--- src/rtl/div_issue_pkg.sv ---
// div_issue_pkg
//   Shared definitions for the divider issue front-end: request op
//   encodings, issue FSM states and the divide-by-zero quotient value.
package div_issue_pkg;

    // Request op encodings as presented on req_op.
    typedef enum logic [1:0] {
        OP_UQ = 2'b00,   // unsigned quotient
        OP_UR = 2'b01,   // unsigned remainder
        OP_SQ = 2'b10,   // signed quotient
        OP_SR = 2'b11    // signed remainder
    } op_e;

    // Issue FSM states.
    typedef enum logic [1:0] {
        IDLE   = 2'b00,
        LAUNCH = 2'b01,
        WAIT   = 2'b10,
        RESP   = 2'b11
    } state_e;

    // Quotient returned for any divide-by-zero, regardless of operand signs.
    localparam logic [15:0] DIV0_QUOT = 16'hFFFF;

    // Bit 1 of the op selects signed handling.
    function automatic logic op_signed(input op_e op);
        return op[1];
    endfunction

endpackage

--- src/rtl/div_req_fifo.sv ---
// div_req_fifo
//   Synchronous DEPTH x DW request FIFO. Pointers carry one extra wrap bit
//   so full and empty are distinguished without a separate counter.
// Ports:
//   clk, rst     clock, asynchronous active-high reset (pointers only)
//   i_push       write i_wdata (ignored while full)
//   i_pop        advance head (ignored while empty)
//   i_wdata      entry to write
//   o_full       no free entries
//   o_empty      no stored entries
//   o_rdata      head entry, valid while !o_empty
module div_req_fifo #(
    parameter int DEPTH = 4,
    parameter int DW    = 34
) (
    input  logic          clk,
    input  logic          rst,
    input  logic          i_push,
    input  logic          i_pop,
    input  logic [DW-1:0] i_wdata,
    output logic          o_full,
    output logic          o_empty,
    output logic [DW-1:0] o_rdata
);

    localparam int AW = $clog2(DEPTH);

    logic [AW:0]   r_wr;
    logic [AW:0]   r_rd;
    logic [DW-1:0] r_mem [DEPTH];
    logic          w_wr_en;
    logic          w_rd_en;

    assign o_empty = (r_wr == r_rd);
    // Same slot, opposite lap.
    assign o_full  = (r_wr[AW] != r_rd[AW]) && (r_wr[AW-1:0] == r_rd[AW-1:0]);
    assign o_rdata = r_mem[r_rd[AW-1:0]];

    assign w_wr_en = i_push && !o_full;
    assign w_rd_en = i_pop && !o_empty;

    always_ff @(posedge clk or posedge rst) begin
        if (rst) begin
            r_wr <= '0;
            r_rd <= '0;
        end else begin
            if (w_wr_en) r_wr <= r_wr + 1'b1;
            if (w_rd_en) r_rd <= r_rd + 1'b1;
        end
    end

    // Storage needs no reset; the pointers define what is valid.
    always_ff @(posedge clk) begin
        if (w_wr_en) r_mem[r_wr[AW-1:0]] <= i_wdata;
    end

endmodule

--- src/rtl/div_issue.sv ---
// div_issue
//   Front-end for the iterative divider. Buffers divide requests, turns
//   signed ops into magnitude divisions, launches the divider, applies the
//   sign / divide-by-zero fix-up and returns results in request order.
// Ports:
//   clk, rst                       clock, asynchronous active-high reset
//   req_valid/req_ready            request handshake (ready = FIFO not full)
//   req_a, req_b, req_op           dividend, divisor, op (see op_e)
//   div_start                      one-cycle start pulse to the divider
//   div_mode                       0 quotient, 1 remainder
//   div_num1, div_num2             dividend / divisor magnitudes
//   div_work, div_rdy, div_result  divider busy, result pulse, result
//   rsp_valid/rsp_ready            response handshake, held until accepted
//   rsp_data, rsp_div0             final result, divisor-was-zero flag
module div_issue
    import div_issue_pkg::*;
#(
    parameter int DEPTH = 4,
    parameter int W     = 16
) (
    input  logic         clk,
    input  logic         rst,
    input  logic         req_valid,
    output logic         req_ready,
    input  logic [W-1:0] req_a,
    input  logic [W-1:0] req_b,
    input  logic [1:0]   req_op,
    output logic         div_start,
    output logic         div_mode,
    output logic [W-1:0] div_num1,
    output logic [W-1:0] div_num2,
    input  logic         div_work,
    input  logic         div_rdy,
    input  logic [W-1:0] div_result,
    output logic         rsp_valid,
    input  logic         rsp_ready,
    output logic [W-1:0] rsp_data,
    output logic         rsp_div0
);

    localparam int FW = 2*W + 2;

    // FIFO
    logic          w_full;
    logic          w_empty;
    logic          w_push;
    logic          w_pop;
    logic [FW-1:0] w_wdata;
    logic [FW-1:0] w_head;
    op_e           w_hop;
    logic [W-1:0]  w_ha;
    logic [W-1:0]  w_hb;
    logic          w_hsa;
    logic          w_hsb;

    assign req_ready = !w_full;
    assign w_push    = req_valid && req_ready;
    assign w_wdata   = {req_op, req_a, req_b};

    div_req_fifo #(.DEPTH(DEPTH), .DW(FW)) u_fifo (
        .clk     (clk),
        .rst     (rst),
        .i_push  (w_push),
        .i_pop   (w_pop),
        .i_wdata (w_wdata),
        .o_full  (w_full),
        .o_empty (w_empty),
        .o_rdata (w_head)
    );

    assign w_hop = op_e'(w_head[FW-1 -: 2]);
    assign w_ha  = w_head[2*W-1 -: W];
    assign w_hb  = w_head[W-1:0];
    // Sign bits only matter for signed ops; unsigned operands pass through.
    assign w_hsa = op_signed(w_hop) && w_ha[W-1];
    assign w_hsb = op_signed(w_hop) && w_hb[W-1];

    // FSM
    state_e r_state;
    state_e w_next;
    logic   w_capture;

    always_ff @(posedge clk or posedge rst) begin
        if (rst) r_state <= IDLE;
        else     r_state <= w_next;
    end

    always_comb begin
        w_next    = r_state;
        w_pop     = 1'b0;
        w_capture = 1'b0;
        case (r_state)
            IDLE: begin
                if (!w_empty && !div_work) begin
                    w_pop  = 1'b1;
                    w_next = LAUNCH;
                end
            end
            LAUNCH: w_next = WAIT;
            WAIT: begin
                if (div_rdy) begin
                    w_capture = 1'b1;
                    w_next    = RESP;
                end
            end
            RESP: begin
                if (rsp_ready) w_next = IDLE;
            end
            default: w_next = IDLE;
        endcase
    end

    assign div_start = (r_state == LAUNCH);
    assign rsp_valid = (r_state == RESP);

    // Operand registers
    logic [W-1:0] r_num1;
    logic [W-1:0] r_num2;
    logic [W-1:0] r_a;
    logic         r_mode;
    op_e          r_op;
    logic         r_sa;
    logic         r_sb;
    logic         r_div0;

    always_ff @(posedge clk or posedge rst) begin
        if (rst) begin
            r_num1 <= '0;
            r_num2 <= '0;
            r_a    <= '0;
            r_mode <= 1'b0;
            r_op   <= OP_UQ;
            r_sa   <= 1'b0;
            r_sb   <= 1'b0;
            r_div0 <= 1'b0;
        end else if (w_pop) begin
            r_num1 <= w_hsa ? -w_ha : w_ha;
            r_num2 <= w_hsb ? -w_hb : w_hb;
            r_a    <= w_ha;
            r_mode <= w_hop[0];
            r_op   <= w_hop;
            r_sa   <= w_hsa;
            r_sb   <= w_hsb;
            r_div0 <= (w_hb == '0);
        end
    end

    assign div_num1 = r_num1;
    assign div_num2 = r_num2;
    assign div_mode = r_mode;

    // Result fix-up. Remainder takes the dividend's sign; divide-by-zero
    // bypasses the divider result and returns fixed / original values.
    logic [W-1:0] w_fix;

    always_comb begin
        w_fix = div_result;
        if (r_div0)
            w_fix = r_mode ? r_a : W'(DIV0_QUOT);
        else if (r_op == OP_SQ && (r_sa ^ r_sb))
            w_fix = -div_result;
        else if (r_op == OP_SR && r_sa)
            w_fix = -div_result;
    end

    logic [W-1:0] r_rsp_data;
    logic         r_rsp_div0;

    always_ff @(posedge clk or posedge rst) begin
        if (rst) begin
            r_rsp_data <= '0;
            r_rsp_div0 <= 1'b0;
        end else if (w_capture) begin
            r_rsp_data <= w_fix;
            r_rsp_div0 <= r_div0;
        end
    end

    assign rsp_data = r_rsp_data;
    assign rsp_div0 = r_rsp_div0;

endmodule

--- config.mk ---
export PLATFORM = ihp-sg13g2
export DESIGN_NAME = div_issue
export DESIGN_NICKNAME = d
export VERILOG_FILES = /design/src/rtl/div_issue_pkg.sv /design/src/rtl/div_req_fifo.sv /design/src/rtl/div_issue.sv
export SDC_FILE = /design/constraint.sdc
export NUM_CORES = 1
export LEC_CHECK = 0
export BUFFER_PORTS_ARGS = -buffer_cell sg13g2_buf_2
export CORE_MARGIN = 25
export CORE_UTILIZATION = 35
export DETAILED_ROUTE_END_ITERATION = 16
export HOLD_SLACK_MARGIN = 0.12
export MAX_ROUTING_LAYER = Metal4
export PLACE_DENSITY = 0.62
export SLEW_MARGIN = 20
export SYNTH_ARGS = -nofsm -noshare
export SYNTH_HDL_FRONTEND = slang
export SYNTH_SLANG_ARGS = --single-unit
--- constraint.sdc ---
create_clock -name clk -period 2.3 [get_ports clk]
set_input_delay 0.46 -clock clk [delete_from_list [all_inputs] [get_ports clk]]
set_output_delay 0.46 -clock clk [all_outputs]
set_load 0.01 [all_outputs]
==> metrics, run 1 <==
Metal2 Wirelength=17,000 µm; worst setup path endpoint=div_num1[10]; clock skew=3.77 ps; CP Class=reg2reg; P_sw=4020 µW; # Taps=0; n_diodes=0; Port Buffer Count=108; commonest non-fill, non-tap cell in the layout=dfrbpq_1; cts hold-fix bufs=0; crit path launch type=flip-flop; Setup Viol. Count Final=0; synthesized instance count=761; slowest CP cell=mux4_1; uppermost layer routed=Metal4; RSZ-0062 raised after global routing=no; reg2reg start=u_fifo.r_rd[0]; First-pass DRT Iterations=4; Initial Util=0.358; peak supply drop=7.02 mV; Via-to-Cell Ratio=5.75; DP Cell Count=1,033; CORE AREA=50,600 µm²; Num CTS Buffers=32; Reg power frac=0.508; post-route cell area=21,600 µm²; Pleak=1.97 µW; RR Endpoint=div_num1[10]; CTS Root Cell=buf_8; largest net degree at the start of global routing=9; Slew @ Worst Pin=530 ps; die height=278 µm; CP required=2480 ps; post-route insts no fill=1,067; PostCTS Resize Cnt=0; Synth top area share=0.575; Final period util=0.800; Buf/Inv on CP=1; overall routed net length=33,400 µm; Sink Count=213; DR iter-0 viols=214; ranking of synthesized cells by area=dfrbpq_1 58%, mux2_1 16%, mux4_1 7.1%; CTS clk-pin slew, worst paths=30 ps; fin. max-slew vios=0; cell depth of the worst setup path=7; Power Internal=12,200 µW; routed len/inst=31.3 µm; Reg2Reg Depth=7; outcome=finished clean; Worst-Skew Late Latency=300 ps; post-route minimum period=1840 ps; CTS tree=built; Comb pwr share=0.307; critical path endpoint category=flip-flop; setup_tns=0 ps; crit path launch=u_fifo.r_rd[0]; share of cells above drive strength 1=0.145; die area=77,100 µm²; GP Congestion=0.640; Metal3 WL=16,300 µm; Yosys top cell by area=dfrbpq_1; CP top delay family=multiplexers; Sw Ratio=0.248; CTS H-Tree Depth=2; # nets final=1,123; most frequent CP cell=o21ai_1; post-CTS setup buffer count=0; placed inst area=20,200 µm²; vias in the first global route=6,944; most frequent cells in the layout=213 x dfrbpq_1, 163 x mux2_1, 136 x tiehi; Max-Cap Viols=0; crit-path max FO=7; GRT Residual Overflow=0; Cell Area, Synth=18,100 µm²; power density over cell area=751 nW/µm²; Final ANT Viol Nets=0; via count=6,136; yosys warns=1; I/O pins=109; final hold violations=0; Residual DRC=0; synth unique cells=29; Hold Crit Class=reg2reg; Area growth syn-to-layout=19.2%; Detail Placement HPWL=26,800 µm; Post-Syn Area per Cell=23.8 µm²; clk buf depth=3; global-route wire length before repair=50,000 µm; overall die width=278 µm; max-fanout violation count=0; register-to-register setup slack=460 ps; slew margin rel.=0.789; fmax=543 MHz; Total Routing Usage GR=0.0784; synthesis-stage register bit count=213; antenna violations before repair=0; routed wl Metal4=165 µm; slowest cell delay on critical path=400 ps; crit-path cells=buf_1 > mux4_1 > nor4_2 > nand2_1 > o21ai_1 > xor2_1 > o21ai_1; # rows=59; Seq/Total Area, Yosys=0.575; Crit path arrival time=2020 ps; Clock Power Share=0.185
==> kinds of logic after synthesis <==
logic type	count (synthesis)	share of synthesized area
and+or+nand+nor	135	0.0666
buffers and inverters	65	0.0326
AOI/OAI and AO/OA	98	0.0492
xor gates and xnor gates	52	0.0416
other	1	0.000400
muxes	197	0.234
DFF	213	0.575
==> cell usage after synthesis, drive strengths merged <==
| cell | number |
|---|---|
| inv | 13 |
| xnor2 | 24 |
| a21o | 1 |
| nand2 | 53 |
| and2 | 4 |
| nand3b | 7 |
| tiehi | 1 |
| nand3 | 5 |
| or2 | 9 |
| mux2 | 163 |
| buf | 52 |
| nor2b | 6 |
| dfrbpq | 213 |
| nor3 | 13 |
| nand2b | 8 |
| mux4 | 34 |
| or4 | 1 |
| o21ai | 82 |
| xor2 | 28 |
| nor4 | 7 |
| nand4 | 2 |
| nor2 | 20 |
| a21oi | 15 |
==> worst min-delay path by stage <==
stage	slack, ps	from	cells past startpoint	to
4_1_cts	280	rsp_data[0]	2	rsp_data[0]
3_5_place_dp	270	rsp_data[0]	2	rsp_data[0]
5_1_grt	280	rsp_ready	2	r_state[1]
2_1_floorplan	260	r_a[12]	2	r_a[12]
6_report	280	rsp_data[0]	2	rsp_data[0]
3_3_place_gp	270	div_num2[6]	2	div_num2[6]
==> registers in the layout, indices dropped and copies added (netlist names) <==
signal / count
r_sb: 1
r_sa: 1
r_op: 2
div_num2: 16
rsp_div0: 1
u_fifo.r_rd: 3
rsp_data: 16
div_num1: 16
r_div0: 1
u_fifo.r_wr: 3
u_fifo.r_mem: 136
r_a: 15
r_state: 2
==> per-layer routing <==
layer | vias to the layer above | GRT usage
Metal4 | 0 | 0
Metal2 | 2739 | 0.128
Metal3 | 15 | 0.101
Metal5 | - | -
Metal1 | 3382 | -
==> power by group through the flow <==
stage          sequential, µW  combinational [µW]  clock (µW)
4_1_cts                  8290                5080        3040
5_1_grt                  8430                5500        3170
2_1_floorplan            8040                3890           0
3_5_place_dp             8330                5060           0
3_3_place_gp             8340                4990           0
6_report                 8250                4990        3000
==> layout make-up <==
cell class / instances / area (µm²)
clock buffers: 34 / 1410
fillers: 2929 / 29000
inverters: 13 / 70.8
multi-input cells: 482 / 7110
flip-flops and latches: 213 / 10400
tie cells: 136 / 987
repair buffers: 189 / 1620
==> per-stage QoR <==
step           setup WS [ps]  power [µW]  utilization  hold slack (ps)
2_1_floorplan            294       11900            -              264
4_1_cts                  425       16400        0.427              283
5_1_grt                  320       17100        0.427              280
3_3_place_gp             458       13300        0.399              273
3_5_place_dp             460       13400        0.399              275
6_report                 459       16200        0.427              280
==> tightest hold or removal path: stages (launching register included) <==
cell and delay (ps):
dfrbpq_1 170, nand2_1 40, o21ai_1 40
No activity file was read; power rests on OpenSTA's default activity.
==> inputs of run 2 (changes only) <==
Clock period 2.3 ns to 1.8 ns, I/O delays scaled along.
==> metrics, run 2 (synthesis results as in run 1) <==
Residual DRC=0 (unchanged); First-pass DRT Iterations=4 (unchanged); P_sw=5210 µW (+29%); Sink Count=213 (unchanged); setup_tns=0 ps (unchanged); placed inst area=20,500 µm² (+1.6%); global-route wire length before repair=50,000 µm (-0.10%); I/O pins=109 (unchanged); via count=6,304 (+2.7%); overall die width=278 µm (unchanged); fin. max-slew vios=0 (unchanged); crit-path max FO=8 (+1); Reg2Reg Depth=9 (+2); Area growth syn-to-layout=21.2%; RR Endpoint=div_num2[13]; DR iter-0 viols=194 (-9.3%); Comb pwr share=0.320 (+0.013); Hold Startpoint=rsp_ready; outcome=finished clean; Power Internal=15,900 µW (+30%); register-to-register setup slack=150 ps (-310 ps); commonest non-fill, non-tap cell in the layout=dfrbpq_1; CORE AREA=50,600 µm² (unchanged); Final period util=0.919 (+0.119); fin util=0.434 (+0.00720); hold endpoint=r_state[1]; Detail Placement HPWL=26,500 µm (-1.3%); Num CTS Buffers=32 (unchanged); die height=278 µm (unchanged); vias in the first global route=6,917 (-0.39%); # Taps=0 (unchanged); Setup Viol. Count Final=0 (unchanged); GRT Residual Overflow=0 (unchanged); Pleak=1.94 µW (-1.4%); Clock Power Share=0.182 (-0.003); CTS tree=built; Sw Ratio=0.247 (-0.000812); # rows=59 (unchanged); most frequent cells in the layout=213 x dfrbpq_1, 163 x mux2_1, 136 x tiehi; slew margin rel.=0.858 (+0.0689); Hold Crit Class=in2reg; # nets final=1,137 (+1.2%); Setup WS pre-CTS=114 ps (-346 ps); max FFs per register=136 (unchanged); share of cells above drive strength 1=0.174 (+0.0286); post-route insts no fill=1,081 (+1.3%); clk buf depth=3 (unchanged); peak supply drop=13.5 mV (+93%); antenna violations before repair=0 (unchanged); routed len/inst=31.0 µm (-1.2%); max-fanout violation count=0 (unchanged); post-route cell area=22,000 µm² (+1.7%); die area=77,100 µm² (unchanged); CTS clk-pin slew, worst paths=30 ps (about the same); CP required=1980 ps (-500 ps); reg2reg start=u_fifo.r_rd[0]; worst hold path cell count=2 (unchanged); DP Cell Count=1,043 (+0.97%); Slew @ Worst Pin=357 ps (-173 ps); GP Congestion=0.642 (+0.19%); Initial Util=0.358 (unchanged); Reg power frac=0.497 (-0.011); CP Class=reg2reg; power density over cell area=959 nW/µm² (+28%); fillers=2,956 (+0.92%); critical path endpoint category=flip-flop; Worst-Skew Late Latency=300 ps (about the same); overall routed net length=33,500 µm (about the same); Port Buffer Count=108 (unchanged); post-route minimum period=1650 ps (-187 ps); CTS Root Cell=buf_8; Via-to-Cell Ratio=5.83 (+1.4%); crit path launch type=flip-flop; post-route setup slack=146 ps (-313 ps); Crit path arrival time=1830 ps (-190 ps); clock skew=7.96 ps (+4.20 ps); Total Routing Usage GR=0.0778 (-0.000580); largest net degree at the start of global routing=9 (unchanged); Max-Cap Viols=0 (unchanged); fmax=604 MHz (+11%); Final ANT Viol Nets=0 (unchanged); CTS H-Tree Depth=2 (unchanged); n_diodes=0 (unchanged); RSZ-0062 raised after global routing=no; final hold violations=0 (unchanged)
-- run 2: cell count changes in the layout (fill, tap and decap cells not counted) --
cell and change:
buf_1 -18, buf_2 +13, buf_4 +8, buf_8 +11, inv_1 -1, inv_2 +1
-- run 2: critical path, stage by stage, from the launching register on --
cell and delay (ps):
dfrbpq_1 230, buf_8 130, buf_4 150, mux4_1 310, nor4_2 180, nand4_1 160
buf_1 120, nor2_1 80, o21ai_1 80, o21ai_1 90
-- run 2: area by class of cell --
class | count | area [µm²] | area share
tie cells | 136 | 987 | 0.0449
inverters | 13 | 72.6 | 0.00330
clock buffers | 34 | 1410 | 0.0642
flip-flops and latches | 213 | 10400 | 0.474
multi-input cells | 482 | 7110 | 0.323
repair buffers | 203 | 1980 | 0.0901
-- run 2: metal layers --
layer	track usage	up-vias	wire length (µm)
Metal1	-	3417	-
Metal2	0.131	2866	17500
Metal3	0.0973	21	15900
Metal5	-	-	0
Metal4	0.000223	0	107
-- run 2: power by group through the flow --
stage / Combinational [µW] / Sequential, µW / Clock [µW]
floorplan: 4970 / 10300 / 0
global placement: 6720 / 10600 / 0
detailed placement: 6820 / 10600 / 0
CTS: 6840 / 10500 / 3900
global route: 7420 / 10700 / 4070
finish: 6760 / 10500 / 3850
-- run 2: worst max path at each step --
| stage | from | endpoint | slack (ps) | cells after the start |
|---|---|---|---|---|
| 3_5_place_dp | u_fifo.r_rd[0] | div_num1[12] | 110 | 8 |
| 3_3_place_gp | u_fifo.r_rd[0] | div_num2[8] | 130 | 8 |
| 6_report | u_fifo.r_rd[0] | div_num2[13] | 150 | 9 |
| 4_1_cts | u_fifo.r_rd[0] | u_fifo.r_mem[2][20] | 80 | 7 |
| 2_1_floorplan | u_fifo.r_rd[0] | div_num2[14] | 320 | 9 |
| 5_1_grt | u_fifo.r_rd[0] | div_num2[13] | 1 | 9 |
-- run 2: metrics by stage --
| step | total power (µW) | hold WS (ps) |
|---|---|---|
| 6_report | 21100 | 199 |
| 5_1_grt | 22200 | 163 |
| 4_1_cts | 21300 | 172 |
| 3_5_place_dp | 17400 | 277 |
| 3_3_place_gp | 17300 | 274 |
| 2_1_floorplan | 15200 | 264 |
-- run 2: repair_timing --
action                     in CTS  in global routing
hold buffers                    0                  0
setup endpoints to repair       0                 27
resized for setup               0                  1
setup buffers                   0                  4
hold endpoints to repair        0                  0
